--- config.mk ---
export PLATFORM = asap7
export DESIGN_NAME = decode_stage_flat
export DESIGN_NICKNAME = d
export VERILOG_FILES = /design/src/rtl/decode_stage_if.sv /design/src/rtl/decode_stage.sv /design/src/flat_wrapper.sv
export SDC_FILE = /design/constraint.sdc
export NUM_CORES = 1
export LEC_CHECK = 0
export BUFFER_PORTS_ARGS = -buffer_cell BUFx2_ASAP7_75t_R
export CAP_MARGIN = 15
export CORE_MARGIN = 0.5
export CORE_UTILIZATION = 55
export CORNER = BC
export CTS_CLUSTER_DIAMETER = 8
export CTS_CLUSTER_SIZE = 8
export DETAILED_ROUTE_END_ITERATION = 10
export PLACE_DENSITY = 0.92
export SYNTH_ARGS = -nofsm -noshare
export SYNTH_HDL_FRONTEND = slang
export SYNTH_SLANG_ARGS = --single-unit
--- constraint.sdc ---
# times in ps, capacitances in fF
create_clock -name clk -period 400 [get_ports clk]
set_clock_uncertainty 20 [all_clocks]
set_input_delay 40 -clock clk [delete_from_list [all_inputs] [get_ports clk]]
set_output_delay 40 -clock clk [all_outputs]
set_load 0.5 [all_outputs]
--- src/rtl/decode_stage_if.sv ---
`default_nettype none
// decode_stage_if: handshake and decoded-payload bundle between fetch, decode and execute.
// Revision 1.0
interface decode_stage_if #(
   parameter int XLEN  = 32,
   parameter int CNT_W = 16
) ();
   logic             in_valid;
   logic             in_ready;
   logic [31:0]      instr;
   logic             flush;
   logic             out_valid;
   logic             out_ready;
   logic [4:0]       rd;
   logic [2:0]       funct3;
   logic [6:0]       funct7;
   logic [4:0]       rs1;
   logic [4:0]       rs2;
   logic [XLEN-1:0]  imm;
   logic [2:0]       ImmSel;
   logic             Op2Sel;
   logic             RegWrite;
   logic             illegal;
   logic [CNT_W-1:0] decode_count;
   logic [CNT_W-1:0] illegal_count;

   modport slave (
      input  in_valid, instr, flush, out_ready,
      output in_ready, out_valid, rd, funct3, funct7, rs1, rs2, imm,
             ImmSel, Op2Sel, RegWrite, illegal, decode_count, illegal_count
   );

   modport master (
      output in_valid, instr, flush, out_ready,
      input  in_ready, out_valid, rd, funct3, funct7, rs1, rs2, imm,
             ImmSel, Op2Sel, RegWrite, illegal, decode_count, illegal_count
   );
endinterface
`default_nettype wire

--- src/rtl/decode_stage.sv ---
`default_nettype none
// decode_stage: registered RV32I decoder with one-entry valid/ready output, flush and saturating counters.
// Revision 1.0
module decode_stage #(
   parameter int XLEN  = 32,
   parameter int CNT_W = 16
) (
   input  wire logic     clk,
   input  wire logic     reset,
   decode_stage_if.slave bus
);
   localparam logic [6:0] OP_R      = 7'h33;
   localparam logic [6:0] OP_IMM    = 7'h13;
   localparam logic [6:0] OP_LOAD   = 7'h03;
   localparam logic [6:0] OP_JALR   = 7'h67;
   localparam logic [6:0] OP_STORE  = 7'h23;
   localparam logic [6:0] OP_BRANCH = 7'h63;
   localparam logic [6:0] OP_LUI    = 7'h37;
   localparam logic [6:0] OP_AUIPC  = 7'h17;
   localparam logic [6:0] OP_JAL    = 7'h6F;

   localparam logic [2:0] IMM_I    = 3'd0;
   localparam logic [2:0] IMM_S    = 3'd1;
   localparam logic [2:0] IMM_B    = 3'd2;
   localparam logic [2:0] IMM_U    = 3'd3;
   localparam logic [2:0] IMM_J    = 3'd4;
   localparam logic [2:0] IMM_NONE = 3'd7;

   logic [31:0]     ins;
   logic [4:0]      d_rd;
   logic [4:0]      d_rs1;
   logic [4:0]      d_rs2;
   logic [2:0]      d_funct3;
   logic [6:0]      d_funct7;
   logic [2:0]      d_imm_sel;
   logic [XLEN-1:0] d_imm;
   logic            d_op2_sel;
   logic            d_reg_write;
   logic            d_illegal;
   logic            in_ready;
   logic            accept;

   assign ins          = bus.instr;
   assign in_ready     = !bus.out_valid || bus.out_ready;
   assign bus.in_ready = in_ready;
   assign accept       = bus.in_valid && in_ready;

   always_comb begin
      d_rd        = 5'd0;
      d_rs1       = 5'd0;
      d_rs2       = 5'd0;
      d_funct3    = ins[14:12];
      d_funct7    = 7'd0;
      d_imm_sel   = IMM_NONE;
      d_op2_sel   = 1'b1;
      d_reg_write = 1'b0;
      d_illegal   = 1'b0;
      case (ins[6:0])
         OP_R: begin
            d_rs1       = ins[19:15];
            d_rs2       = ins[24:20];
            d_rd        = ins[11:7];
            d_funct7    = ins[31:25];
            d_reg_write = 1'b1;
         end
         OP_IMM, OP_LOAD, OP_JALR: begin
            d_rs1       = ins[19:15];
            d_rd        = ins[11:7];
            d_imm_sel   = IMM_I;
            d_op2_sel   = 1'b0;
            d_reg_write = 1'b1;
         end
         OP_STORE: begin
            d_rs1     = ins[19:15];
            d_rs2     = ins[24:20];
            d_imm_sel = IMM_S;
            d_op2_sel = 1'b0;
         end
         OP_BRANCH: begin
            d_rs1     = ins[19:15];
            d_rs2     = ins[24:20];
            d_imm_sel = IMM_B;
         end
         OP_LUI, OP_AUIPC: begin
            d_rd        = ins[11:7];
            d_imm_sel   = IMM_U;
            d_op2_sel   = 1'b0;
            d_reg_write = 1'b1;
         end
         OP_JAL: begin
            d_rd        = ins[11:7];
            d_imm_sel   = IMM_J;
            d_op2_sel   = 1'b0;
            d_reg_write = 1'b1;
         end
         default: begin
            d_illegal = 1'b1;
            d_funct3  = 3'd0;
         end
      endcase

      // Immediate follows the selected format; R-type and illegal leave it zero.
      case (d_imm_sel)
         IMM_I:   d_imm = {{(XLEN-12){ins[31]}}, ins[31:20]};
         IMM_S:   d_imm = {{(XLEN-12){ins[31]}}, ins[31:25], ins[11:7]};
         IMM_B:   d_imm = {{(XLEN-13){ins[31]}}, ins[31], ins[7], ins[30:25], ins[11:8], 1'b0};
         IMM_U:   d_imm = {{(XLEN-32){ins[31]}}, ins[31:12], 12'd0};
         IMM_J:   d_imm = {{(XLEN-21){ins[31]}}, ins[31], ins[19:12], ins[20], ins[30:21], 1'b0};
         default: d_imm = '0;
      endcase
   end

   always_ff @(posedge clk) begin
      if (reset) begin
         bus.out_valid     <= 1'b0;
         bus.rd            <= 5'd0;
         bus.rs1           <= 5'd0;
         bus.rs2           <= 5'd0;
         bus.funct3        <= 3'd0;
         bus.funct7        <= 7'd0;
         bus.imm           <= '0;
         bus.ImmSel        <= IMM_NONE;
         bus.Op2Sel        <= 1'b1;
         bus.RegWrite      <= 1'b0;
         bus.illegal       <= 1'b0;
         bus.decode_count  <= '0;
         bus.illegal_count <= '0;
      end else if (bus.flush) begin
         // A same-cycle accept is discarded along with the held payload.
         bus.out_valid <= 1'b0;
      end else if (accept) begin
         bus.out_valid <= 1'b1;
         bus.rd        <= d_rd;
         bus.rs1       <= d_rs1;
         bus.rs2       <= d_rs2;
         bus.funct3    <= d_funct3;
         bus.funct7    <= d_funct7;
         bus.imm       <= d_imm;
         bus.ImmSel    <= d_imm_sel;
         bus.Op2Sel    <= d_op2_sel;
         bus.RegWrite  <= d_reg_write;
         bus.illegal   <= d_illegal;
         if (bus.decode_count != '1) begin
            bus.decode_count <= bus.decode_count + 1'b1;
         end
         if (d_illegal && (bus.illegal_count != '1)) begin
            bus.illegal_count <= bus.illegal_count + 1'b1;
         end
      end else if (bus.out_ready) begin
         bus.out_valid <= 1'b0;
      end
   end
endmodule
`default_nettype wire

--- src/flat_wrapper.sv ---
// flat-port wrapper written by rule: the top's interface ports become plain ports
module decode_stage_flat 
#(
   parameter int XLEN  = 32,
   parameter int CNT_W = 16
)
  (clk, reset, bus_in_valid, bus_instr, bus_flush, bus_out_ready, bus_in_ready, bus_out_valid, bus_rd, bus_funct3, bus_funct7, bus_rs1, bus_rs2, bus_imm, bus_ImmSel, bus_Op2Sel, bus_RegWrite, bus_illegal, bus_decode_count, bus_illegal_count);
  decode_stage_if #(.XLEN(XLEN), .CNT_W(CNT_W)) bus_i ();
  input  wire logic clk;
  input  wire logic reset;
  input wire logic [$bits(bus_i.in_valid)-1:0] bus_in_valid;
  input wire logic [$bits(bus_i.instr)-1:0] bus_instr;
  input wire logic [$bits(bus_i.flush)-1:0] bus_flush;
  input wire logic [$bits(bus_i.out_ready)-1:0] bus_out_ready;
  output wire logic [$bits(bus_i.in_ready)-1:0] bus_in_ready;
  output wire logic [$bits(bus_i.out_valid)-1:0] bus_out_valid;
  output wire logic [$bits(bus_i.rd)-1:0] bus_rd;
  output wire logic [$bits(bus_i.funct3)-1:0] bus_funct3;
  output wire logic [$bits(bus_i.funct7)-1:0] bus_funct7;
  output wire logic [$bits(bus_i.rs1)-1:0] bus_rs1;
  output wire logic [$bits(bus_i.rs2)-1:0] bus_rs2;
  output wire logic [$bits(bus_i.imm)-1:0] bus_imm;
  output wire logic [$bits(bus_i.ImmSel)-1:0] bus_ImmSel;
  output wire logic [$bits(bus_i.Op2Sel)-1:0] bus_Op2Sel;
  output wire logic [$bits(bus_i.RegWrite)-1:0] bus_RegWrite;
  output wire logic [$bits(bus_i.illegal)-1:0] bus_illegal;
  output wire logic [$bits(bus_i.decode_count)-1:0] bus_decode_count;
  output wire logic [$bits(bus_i.illegal_count)-1:0] bus_illegal_count;
  assign bus_i.in_valid = bus_in_valid;
  assign bus_i.instr = bus_instr;
  assign bus_i.flush = bus_flush;
  assign bus_i.out_ready = bus_out_ready;
  assign bus_in_ready = bus_i.in_ready;
  assign bus_out_valid = bus_i.out_valid;
  assign bus_rd = bus_i.rd;
  assign bus_funct3 = bus_i.funct3;
  assign bus_funct7 = bus_i.funct7;
  assign bus_rs1 = bus_i.rs1;
  assign bus_rs2 = bus_i.rs2;
  assign bus_imm = bus_i.imm;
  assign bus_ImmSel = bus_i.ImmSel;
  assign bus_Op2Sel = bus_i.Op2Sel;
  assign bus_RegWrite = bus_i.RegWrite;
  assign bus_illegal = bus_i.illegal;
  assign bus_decode_count = bus_i.decode_count;
  assign bus_illegal_count = bus_i.illegal_count;
  decode_stage #(.XLEN(XLEN), .CNT_W(CNT_W)) u_core (.clk(clk), .reset(reset), .bus(bus_i));
endmodule
==> results of run 1 <==
path summary, 6_finish.rpt:
check                                          start                    to  slack (ps)  cells past startpoint
worst max-delay path            u_core.bus.out_valid    u_core.bus.imm[30]         121                      6
worst min-delay path                   bus_instr[15]     u_core.bus.rs1[0]           7                      4
worst max register to register  u_core.bus.out_valid    u_core.bus.imm[30]         121                      6
worst min register to register  u_core.bus.ImmSel[1]  u_core.bus.ImmSel[1]          16                      1
cell families (layout without fill, tap and decap cells):
group                     Yosys count  after routing  share of synthesized area (%)
and+or+nand+nor                   185            185                          24.44
buffers and inverters             157            305                          11.51
AOI/OAI and AO/OA                 155            155                          25.21
DFF                                96             96                          38.62
xor gates and xnor gates            1              1                         0.2213
power groups by stage:
stage                     Combinational, W  Sequential, W  Clock, W
final                            0.0000823       0.000370  0.000298
after global placement           0.0000727       0.000385         0
after floorplan                  0.0000558       0.000384         0
after global routing             0.0000851       0.000370  0.000307
after detailed placement         0.0000737       0.000385         0
after CTS                        0.0000812       0.000370  0.000296
state kept, by name (all words and copies together), names as in the netlist:
register,flops
u_core.bus.RegWrite,1
u_core.bus.decode_count,16
u_core.bus.funct3,3
u_core.bus.rs1,5
u_core.bus.illegal_count,16
u_core.bus.imm,32
u_core.bus.ImmSel,3
u_core.bus.funct7,7
u_core.bus.out_valid,1
u_core.bus.Op2Sel,1
u_core.bus.rs2,5
u_core.bus.illegal,1
u_core.bus.rd,5
per-layer routing:
| metal | wire length [um] | global-route usage (%) | vias up |
|---|---|---|---|
| M7 | 0 | 0 | - |
| M6 | 0 | 0 | 0 |
| M5 | 64 | 4.359 | 0 |
| M4 | 200 | 3.513 | 79 |
| M3 | 778 | 25.54 | 525 |
| M2 | 557 | 29.15 | 3196 |
| M1 | - | - | 2313 |
through the flow:
stage	total power [W]	cell area [sq um]	hold WS, ps	util, %	worst slack (ps)
after detailed placement	0.0004584	81.97	15.58	63.44	125.3
after floorplan	0.0004397	72.48	14.22	-	172.2
final	0.0007507	87.06	6.524	67.38	120.7
after global placement	0.0004574	81.97	15.21	63.44	128.3
after global routing	0.0007626	87.06	4.530	67.38	121.6
after CTS	0.0007477	87.06	5.648	67.38	137.2
worst max-delay path, cell delays in order (launching register included):
cell	delay, ps
DFFHQNx1	46
NOR2x1	19
OR3x1	52
BUFx3	42
OR3x1	28
OA211x2	27
OA211x2	26
cell usage in the layout, fill, tap and decap left out, drive strengths merged, types with 3 or more instances in the layout:
cell type	n
AO22	5
INV	118
OR5	11
AND5	10
AOI21	5
AO21	26
NAND2	16
OR2	8
AND4	4
NOR2	23
BUF	187
OA211	39
AND3	34
OAI21	11
OR4	6
DFFHQN	96
OA21	40
AOI211	3
AO31	6
OAI22	5
AO32	9
OR3	43
AND2	29
layout make-up:
cell class	instances	area [sq um]	share of cell area [%]
Sequential cell	96	27.99	32.16
Inverter	117	5.176	5.945
Timing Repair Buffer	172	12.67	14.55
Multi-Input combinational cell	341	36.16	41.53
Clock inverter	1	0.07290	0.08374
Clock buffer	15	2.537	2.914
Tap cell	84	2.449	2.814
==> impl_metrics.csv, run 1 <==
group,metric,value,unit
cells_and_area,fillCellCount,583,
timing,min_period,279.3,ps
worst_hold_path,hold_path_class,"in -> reg",
cts,cts_buffers,9,
placed_design,place_inst,776,
drt,drt_iter0_drc,111,
power,p_seq_share,49.3,%
timing,fmax,3580,MHz
drt,ant_nets,0,
worst_setup_path,path_class,"reg -> reg",
floorplanning,rows,42,
synthesis,syn_avg_cell_area,0.1220,sq um
synthesis,synthCells,594,
timing,fin_setup_tns,0,ps
global_routing,grt_use_total,12.80,%
power,internal-power,0.0005727,W
run_status,status,"finished clean",
power,swShare,23.70,%
synthesis,synth_top_area_share,38.62,%
floorplanning,start_util,56.09,%
worst_setup_path,crit_path_start_kind,"register",
power,vdd_drop_max,3695,uV
timing,hold_viol,0,
cts,cts.reportedPaths.clkPinSlew,22,ps
cells_and_area,drive_gt1_share,44.07,%
synthesis,yosys-top-cells-count,"115 x INVx1, 96 x DFFHQNx1, 43 x OR3x1",
floorplanning,chipHeight,12.48,um
cts,ctsHoldBuffers,34,
worst_setup_path,worst_ep_required_time,430,ps
worst_setup_path,arrival,309,ps
timing,rsz0062_at_grt,"no",
worst_setup_path,end_kind,"register",
cts,cts-resized-gates,0,
floorplanning,core_area,129.2,sq um
drt,drc,0,
floorplanning,dieArea,155.7,sq um
synthesis,synth_ff_type,"DFFHQNx1",
flow_run,max_cap_violations,0,
cts,cts.sinks,96,
power,combinationalPowerShare,11.0,%
synthesis,yosysMostFrequentCell,"INVx1",
cells_and_area,antennaDiodeCount,0,
cts,h-tree-depth,3,
cells_and_area,nets,774,
placed_design,place_congestion,0.5560,
drt,avgRoutedWirePerCell,1.937,um
floorplanning,ios,134,
synthesis,yosysSeqAreaShare,38.62,%
drt,avgViaCountPerCell,7.401,
synthesis,syn_nets,631,
worst_setup_path,crit_path_max_fanout,36,
cells_and_area,final_cells,826,
floorplanning,fp.dieW,12.48,um
drt,first_pass_iters,4,
timing,maxSlewHeadroom,56.33,%
timing,finalSetupViolations,0,
power,clock_power_share,39.8,%
synthesis,synth_area_leaders,"DFFHQNx1 39%, INVx1 6.9%, OA211x2 6.3%",
cts,cts_tree,"built",
power,power_density,8623,nW/um^2
cts,clock_latency,49,ps
synthesis,yosysTopAreaCell,"DFFHQNx1",
power,p_leak,56.29,nW
cts,root_buffer,"BUFx4",
drt,drt_wl_total,1600,um
global_routing,grt_pass1_vias,5606,
placed_design,dp_hpwl,1111,um
synthesis,ys_seq_elements,96,
cells_and_area,syn_to_final_growth,20.12,%
synthesis,yosysWarnings,1,
global_routing,grt_max_degree,50,
power,p_sw,0.0001779,W
synthesis,async_flop_share,0,%
cts,postCtsSetupBuffers,0,
placed_design,port_buffers,133,
global_routing,grt_overflow,0,
timing,fin_crit_sh,69.82,%
timing,maxSlewViolCount,0,
drt,vias,6113,
global_routing,grt_pass1_wl,2565,um
synthesis,synth_area,72.48,sq um
synthesis,synth_cell_type_count,40,
cts,clock_path_buffers,2,
timing,tightest_slew,139.7,ps
(Power assumes the default switching activity.)
==> inputs of run 2 (changes only) <==
Clock period 400 ps to 290 ps, I/O delays scaled along.
==> run 2 against run 1 <==
Sequential cell count is the same. Non-clock buffer count grew 43. Sequential share of layout area shrank 0.91 points. Wire length grew 3.2%. Worst setup slack lost 87 ps. Worst hold slack lost 3.5 ps. Maximum frequency grew 9.1%. Sequential power grew 38%. Clock-buffer cell count shrank 2. Die area is the same. Critical endpoint is now u_core.bus.imm[2].
==> impl_metrics.csv, run 2 (synthesis results as in run 1) <==
group,metric,value,unit
cts,clock_path_buffers,2,
worst_hold_path,hold_path_class,"in -> reg",
floorplanning,ios,134,
cts,cts_tree,"built",
placed_design,port_buffers,133,
global_routing,grt_max_degree,37,
worst_setup_path,arrival,278,ps
cells_and_area,drive_gt1_share,47.00,%
global_routing,grt_pass1_vias,5921,
cells_and_area,finish.instance_area,89.59,sq um
global_routing,grt_pass1_wl,2659,um
cells_and_area,regMostFlops,"u_core.bus.imm",
timing,tightest_slew,66.26,ps
floorplanning,core_area,129.2,sq um
global_routing,grt_use_total,13.42,%
placed_design,dp_hpwl,1121,um
drt,drc,0,
cts,cts.sinks,96,
cts,cts-resized-gates,0,
power,p_leak,58.17,nW
timing,hold_viol,0,
cells_and_area,largest_registers,"u_core.bus.imm x32, u_core.bus.decode_count x16, u_core.bus.illegal_count x16",
worst_setup_path,crit_path_max_fanout,19,
drt,avgViaCountPerCell,7.137,
cells_and_area,final_cell_mix,"204 x BUFx2, 114 x INVx1, 96 x DFFHQNx1",
floorplanning,start_util,56.09,%
drt,first_pass_iters,3,
power,power.total,0.0009690,W
floorplanning,rows,42,
timing,min_period,256.0,ps
floorplanning,dieArea,155.7,sq um
power,power_density,10820,nW/um^2
floorplanning,fp.dieW,12.48,um
worst_setup_path,worst_ep_required_time,312,ps
floorplanning,chipHeight,12.48,um
power,vdd_drop_max,3381,uV
cts,cts_buffers,9,
placed_design,place_congestion,0.5739,
cells_and_area,syn_to_final_growth,23.62,%
timing,fin_crit_sh,88.26,%
cts,clock_latency,49,ps
timing,maxSlewViolCount,0,
timing,maxSlewHeadroom,79.29,%
timing,rsz0062_at_grt,"no",
flow_run,max_cap_violations,0,
cts,h-tree-depth,3,
worst_setup_path,path_class,"reg -> reg",
cells_and_area,largest_reg_flops,32,
cells_and_area,fillCellCount,586,
run_status,status,"finished clean",
drt,avgRoutedWirePerCell,1.904,um
drt,drt_wl_total,1651,um
timing,hold_ws,2.974,ps
drt,drt_iter0_drc,146,
worst_setup_path,end_kind,"register",
worst_setup_path,crit_path_start_kind,"register",
drt,ant_nets,0,
timing,fin_setup_tns,0,ps
cts,root_buffer,"BUFx4",
timing,finalSetupViolations,0,
cts,cts.reportedPaths.clkPinSlew,21,ps
cells_and_area,nets,817,
timing,fmax,3907,MHz
cells_and_area,final_util,69.34,%
cells_and_area,antennaDiodeCount,0,
drt,vias,6188,
global_routing,grt_overflow,0,
cells_and_area,final_common_cell,"BUFx2",
cells_and_area,multi_input_area,36.16,sq um
placed_design,placed_area,82.49,sq um
cells_and_area,register_area,27.99,sq um
run 2: final cells by class:
class                      instances  share of cell area [%]
timing repair buffer             215                   17.74
multi-input combinational        341                   40.36
sequential                        96                   31.24
clock inverter                     1                 0.08137
tap                               84                   2.734
inverter                         117                   5.777
clock buffer                      13                   2.067
run 2: routing by layer:
layer / vias up / wire length, um / global-route usage [%]
M7: - / 0 / 0
M6: 0 / 0 / 0
M5: 0 / 53 / 4.166
M4: 80 / 223 / 3.933
M3: 546 / 816 / 27.59
M2: 3165 / 559 / 29.67
M1: 2397 / - / -
run 2: path summary, 6_finish.rpt:
check        slack (ps)                   end  depth (start not counted)                 start
max                  34     u_core.bus.imm[2]                          8  u_core.bus.out_valid
min                   3  u_core.bus.out_valid                          4         bus_out_ready
max reg2reg          34     u_core.bus.imm[2]                          8  u_core.bus.out_valid
min reg2reg          16  u_core.bus.ImmSel[0]                          1  u_core.bus.ImmSel[0]
run 2: timing repair:
| item | in CTS | in global routing |
|---|---|---|
| hold buffers | 70 | 1 |
| endpoints found under the hold margin | 47 | 1 |
| setup buffers | 0 | 0 |
run 2: critical path: stages, from the launching register on:
cell,delay (ps)
DFFHQNx1,44
NOR2x1,18
INVx1,12
AND3x2,43
BUFx3,39
AND3x1,22
AO21x1,12
OA21x2,15
BUFx2,13
run 2: power breakdown:
group          internal [W]  switching, W
registers          0.000506    0.00000474
logic             0.0000570     0.0000654
clock network      0.000169      0.000167
run 2: stage by stage:
step	setup slack, ps	instances
after global routing	29.20	867
after CTS	43.74	866
after detailed placement	44.53	782
after global placement	46.12	782
after floorplan	62.21	594
final	34.04	867
==> inputs of run 3 (changes only) <==
Settings changed: ABC_AREA from default to 1, CORE_UTILIZATION 55 to 25, PLACE_DENSITY 0.92 to 0.54.
==> run 3 against run 2 <==
Core utilization decreased by 38 points. Critical path type unchanged. Combinational power increased by 13%. Via count decreased by 0.15%. Critical path depth increased by 1. Highest routed layer unchanged. Sequential power about the same. Sequential cell count unchanged. Worst setup slack improved by 8.8 ps. Sequential share of layout area decreased by 4.0 points. Worst hold slack improved by 2.1 ps. Total power increased by 17%.
==> impl_metrics.csv, run 3 <==
group,metric,value,unit
cts,cts-resized-gates,0,
global_routing,grt_util_m2,16.26,%
worst_setup_path,crit_path_max_fanout,15,
power,power.total,0.001137,W
worst_hold_path,hold_depth,6,
synthesis,synth_area_leaders,"DFFHQNx1 34%, AOI21x1 7.6%, INVx1 6.0%",
placed_design,pre_cts_ws,41.13,ps
floorplanning,chipHeight,19.25,um
global_routing,grt_max_degree,33,
drt,vias,6179,
timing,maxSlewHeadroom,65.80,%
power,p_leak,66.21,nW
worst_setup_path,worst_ep_required_time,309,ps
synthesis,syn_avg_cell_area,0.1240,sq um
cells_and_area,final_cells,997,
synthesis,async_flop_share,0,%
floorplanning,dieArea,370.7,sq um
global_routing,grt_overflow,0,
synthesis,yosysTopAreaCell,"DFFHQNx1",
power,vdd_drop_max,3868,uV
worst_setup_path,reg2reg_slack,43,ps
global_routing,m4_usage,1.772,%
floorplanning,start_util,25.31,%
drt,ant_nets,0,
worst_setup_path,end_kind,"register",
timing,fin_crit_sh,85.22,%
worst_hold_path,whs_endpoint,"u_core.bus.rd[2]",
floorplanning,rows,67,
cts,h-tree-depth,3,
worst_hold_path,hold_path_class,"in -> reg",
flow_run,max_cap_violations,0,
synthesis,yosysWarnings,1,
synthesis,synth_area,83.31,sq um
cells_and_area,regMostFlops,"u_core.bus.imm",
cts,cts.reportedPaths.clkPinSlew,25,ps
timing,maxSlewViolCount,0,
floorplanning,core_area,329.2,sq um
cts,clock_latency,51,ps
synthesis,yosys-top-cells-count,"115 x INVx1, 96 x DFFHQNx1, 54 x AOI21x1",
timing,finalSetupViolations,0,
synthesis,synth_ff_type,"DFFHQNx1",
cts,ctsHoldBuffers,64,
drt,drt_wl_total,1989,um
cells_and_area,syn_to_final_growth,23.40,%
global_routing,grt_pass1_vias,5895,
drt,drc,0,
drt,avgRoutedWirePerCell,1.995,um
synthesis,yosysSeqAreaShare,33.60,%
timing,fmax,4046,MHz
worst_setup_path,crit_path_start_kind,"register",
cells_and_area,drive_gt1_share,42.99,%
placed_design,port_buffers,133,
floorplanning,fp.dieW,19.25,um
placed_design,place_inst,917,
cells_and_area,nets,895,
timing,fin_setup_tns,0,ps
timing,hold_viol,0,
cells_and_area,multi_input_area,45.93,sq um
cells_and_area,antennaDiodeCount,0,
timing,layout_setup_ws,42.87,ps
global_routing,gr-max-usage-layer,"M2",
synthesis,syn_nets,709,
drt,first_pass_iters,4,
synthesis,yosysMostFrequentCell,"INVx1",
global_routing,grtUsagem3,12.63,%
worst_setup_path,worst-r2r-cell-count,9,
cts,root_buffer,"BUFx4",
worst_setup_path,arrival,266,ps
drt,drt_iter0_drc,65,
cells_and_area,fillCellCount,1616,
worst_setup_path,r2r_start,"u_core.bus.illegal_count[0]",
synthesis,synthCells,672,
power,power_density,11060,nW/um^2
cells_and_area,largest_reg_flops,32,
timing,tightest_slew,109.5,ps
worst_setup_path,critical_path.reg2reg.endpoint,"u_core.bus.illegal_count[13]",
drt,avgViaCountPerCell,6.198,
cts,clock_path_buffers,2,
run_status,status,"finished clean",
cts,cts_buffers,9,
worst_setup_path,path_class,"reg -> reg",
worst_hold_path,hold_start,"bus_instr[9]",
timing,rsz0062_at_grt,"no",
floorplanning,ios,134,
placed_design,dp_hpwl,1493,um
synthesis,synth_top_area_share,33.60,%
timing,min_period,247.1,ps
synthesis,synth_cell_type_count,37,
cells_and_area,largest_registers,"u_core.bus.imm x32, u_core.bus.decode_count x16, u_core.bus.illegal_count x16",
cells_and_area,final_cell_mix,"197 x BUFx2, 114 x INVx1, 96 x DFFHQNx1",
cells_and_area,register_area,27.99,sq um
global_routing,grt_pass1_wl,3067,um
cts,cts_tree,"built",
placed_design,place_congestion,0.5253,
cells_and_area,final_util,31.23,%
cts,cts.sinks,96,
global_routing,grt_use_total,6.707,%
cells_and_area,final_common_cell,"BUFx2",
cts,postCtsSetupBuffers,0,
synthesis,ys_seq_elements,96,
-- run 3: per-layer routing --
metal / wire, um / share of wire, % / vias to the layer above
M7: 0 / 0 / -
M3: 921 / 46 / 268
M5: 71 / 3.6 / 0
M1: - / - / 2504
M6: 0 / 0 / 0
M2: 884 / 44 / 3311
M4: 112 / 5.6 / 96
-- run 3: worst max-delay path, cell delays in order, from the launching register on --
cell,delay (ps)
DFFHQNx1,55
NOR2x2,22
NAND2x2,17
NOR2x2,12
AND2x2,21
AND2x4,15
NAND2x2,9
BUFx3,32
NAND3x1,12
AOI21x1,9
-- run 3: kinds of logic (layout without fill, tap and decap cells) --
| kind of cell | after synthesis | after routing | share of synthesized area, % |
|---|---|---|---|
| flip-flops | 96 | 96 | 33.60 |
| XOR/XNOR | 16 | 16 | 3.098 |
| AND/OR/NAND/NOR | 211 | 211 | 26.95 |
| buffers and inverters | 167 | 358 | 11.34 |
| AO/OA/AOI/OAI | 182 | 182 | 25.01 |
-- run 3: cell type report --
class                   instances  area share, %
clock buffers                  14          2.822
clock inverters                 2         0.2553
inverters                     132          5.971
multi-input cells             409          44.67
flip-flops and latches         96          27.23
well taps                     134          3.801
repair buffers                210          15.25
-- run 3: report_power, final --
group / leakage [nW] / switching, W / internal, W
Clock: 2.97 / 0.000200 / 0.000288
Combinational: 47.6 / 0.0000788 / 0.0000595
Sequential: 15.7 / 0.00000556 / 0.000506
-- run 3: how the worst max path moves through the flow --
stage                                     start                            to  slack [ps]  depth (start not counted)
floorplan           u_core.bus.illegal_count[0]  u_core.bus.illegal_count[10]          56                         10
global placement                   bus_instr[3]   u_core.bus.illegal_count[5]          43                         10
detailed placement   u_core.bus.decode_count[1]    u_core.bus.decode_count[5]          41                          7
CTS                 u_core.bus.illegal_count[0]  u_core.bus.illegal_count[10]          45                          9
global route               u_core.bus.out_valid              u_core.bus.rd[2]          32                          7
finish              u_core.bus.illegal_count[0]  u_core.bus.illegal_count[13]          43                          9
-- run 3: per-stage QoR --
| step | hold WS [ps] | instance area [sq um] |
|---|---|---|
| after floorplan | 9.854 | 83.31 |
| after global placement | 14.97 | 94.97 |
| after detailed placement | 15.24 | 94.97 |
| after CTS | 2.054 | 102.8 |
| after global routing | 2.998 | 102.8 |
| final | 5.090 | 102.8 |
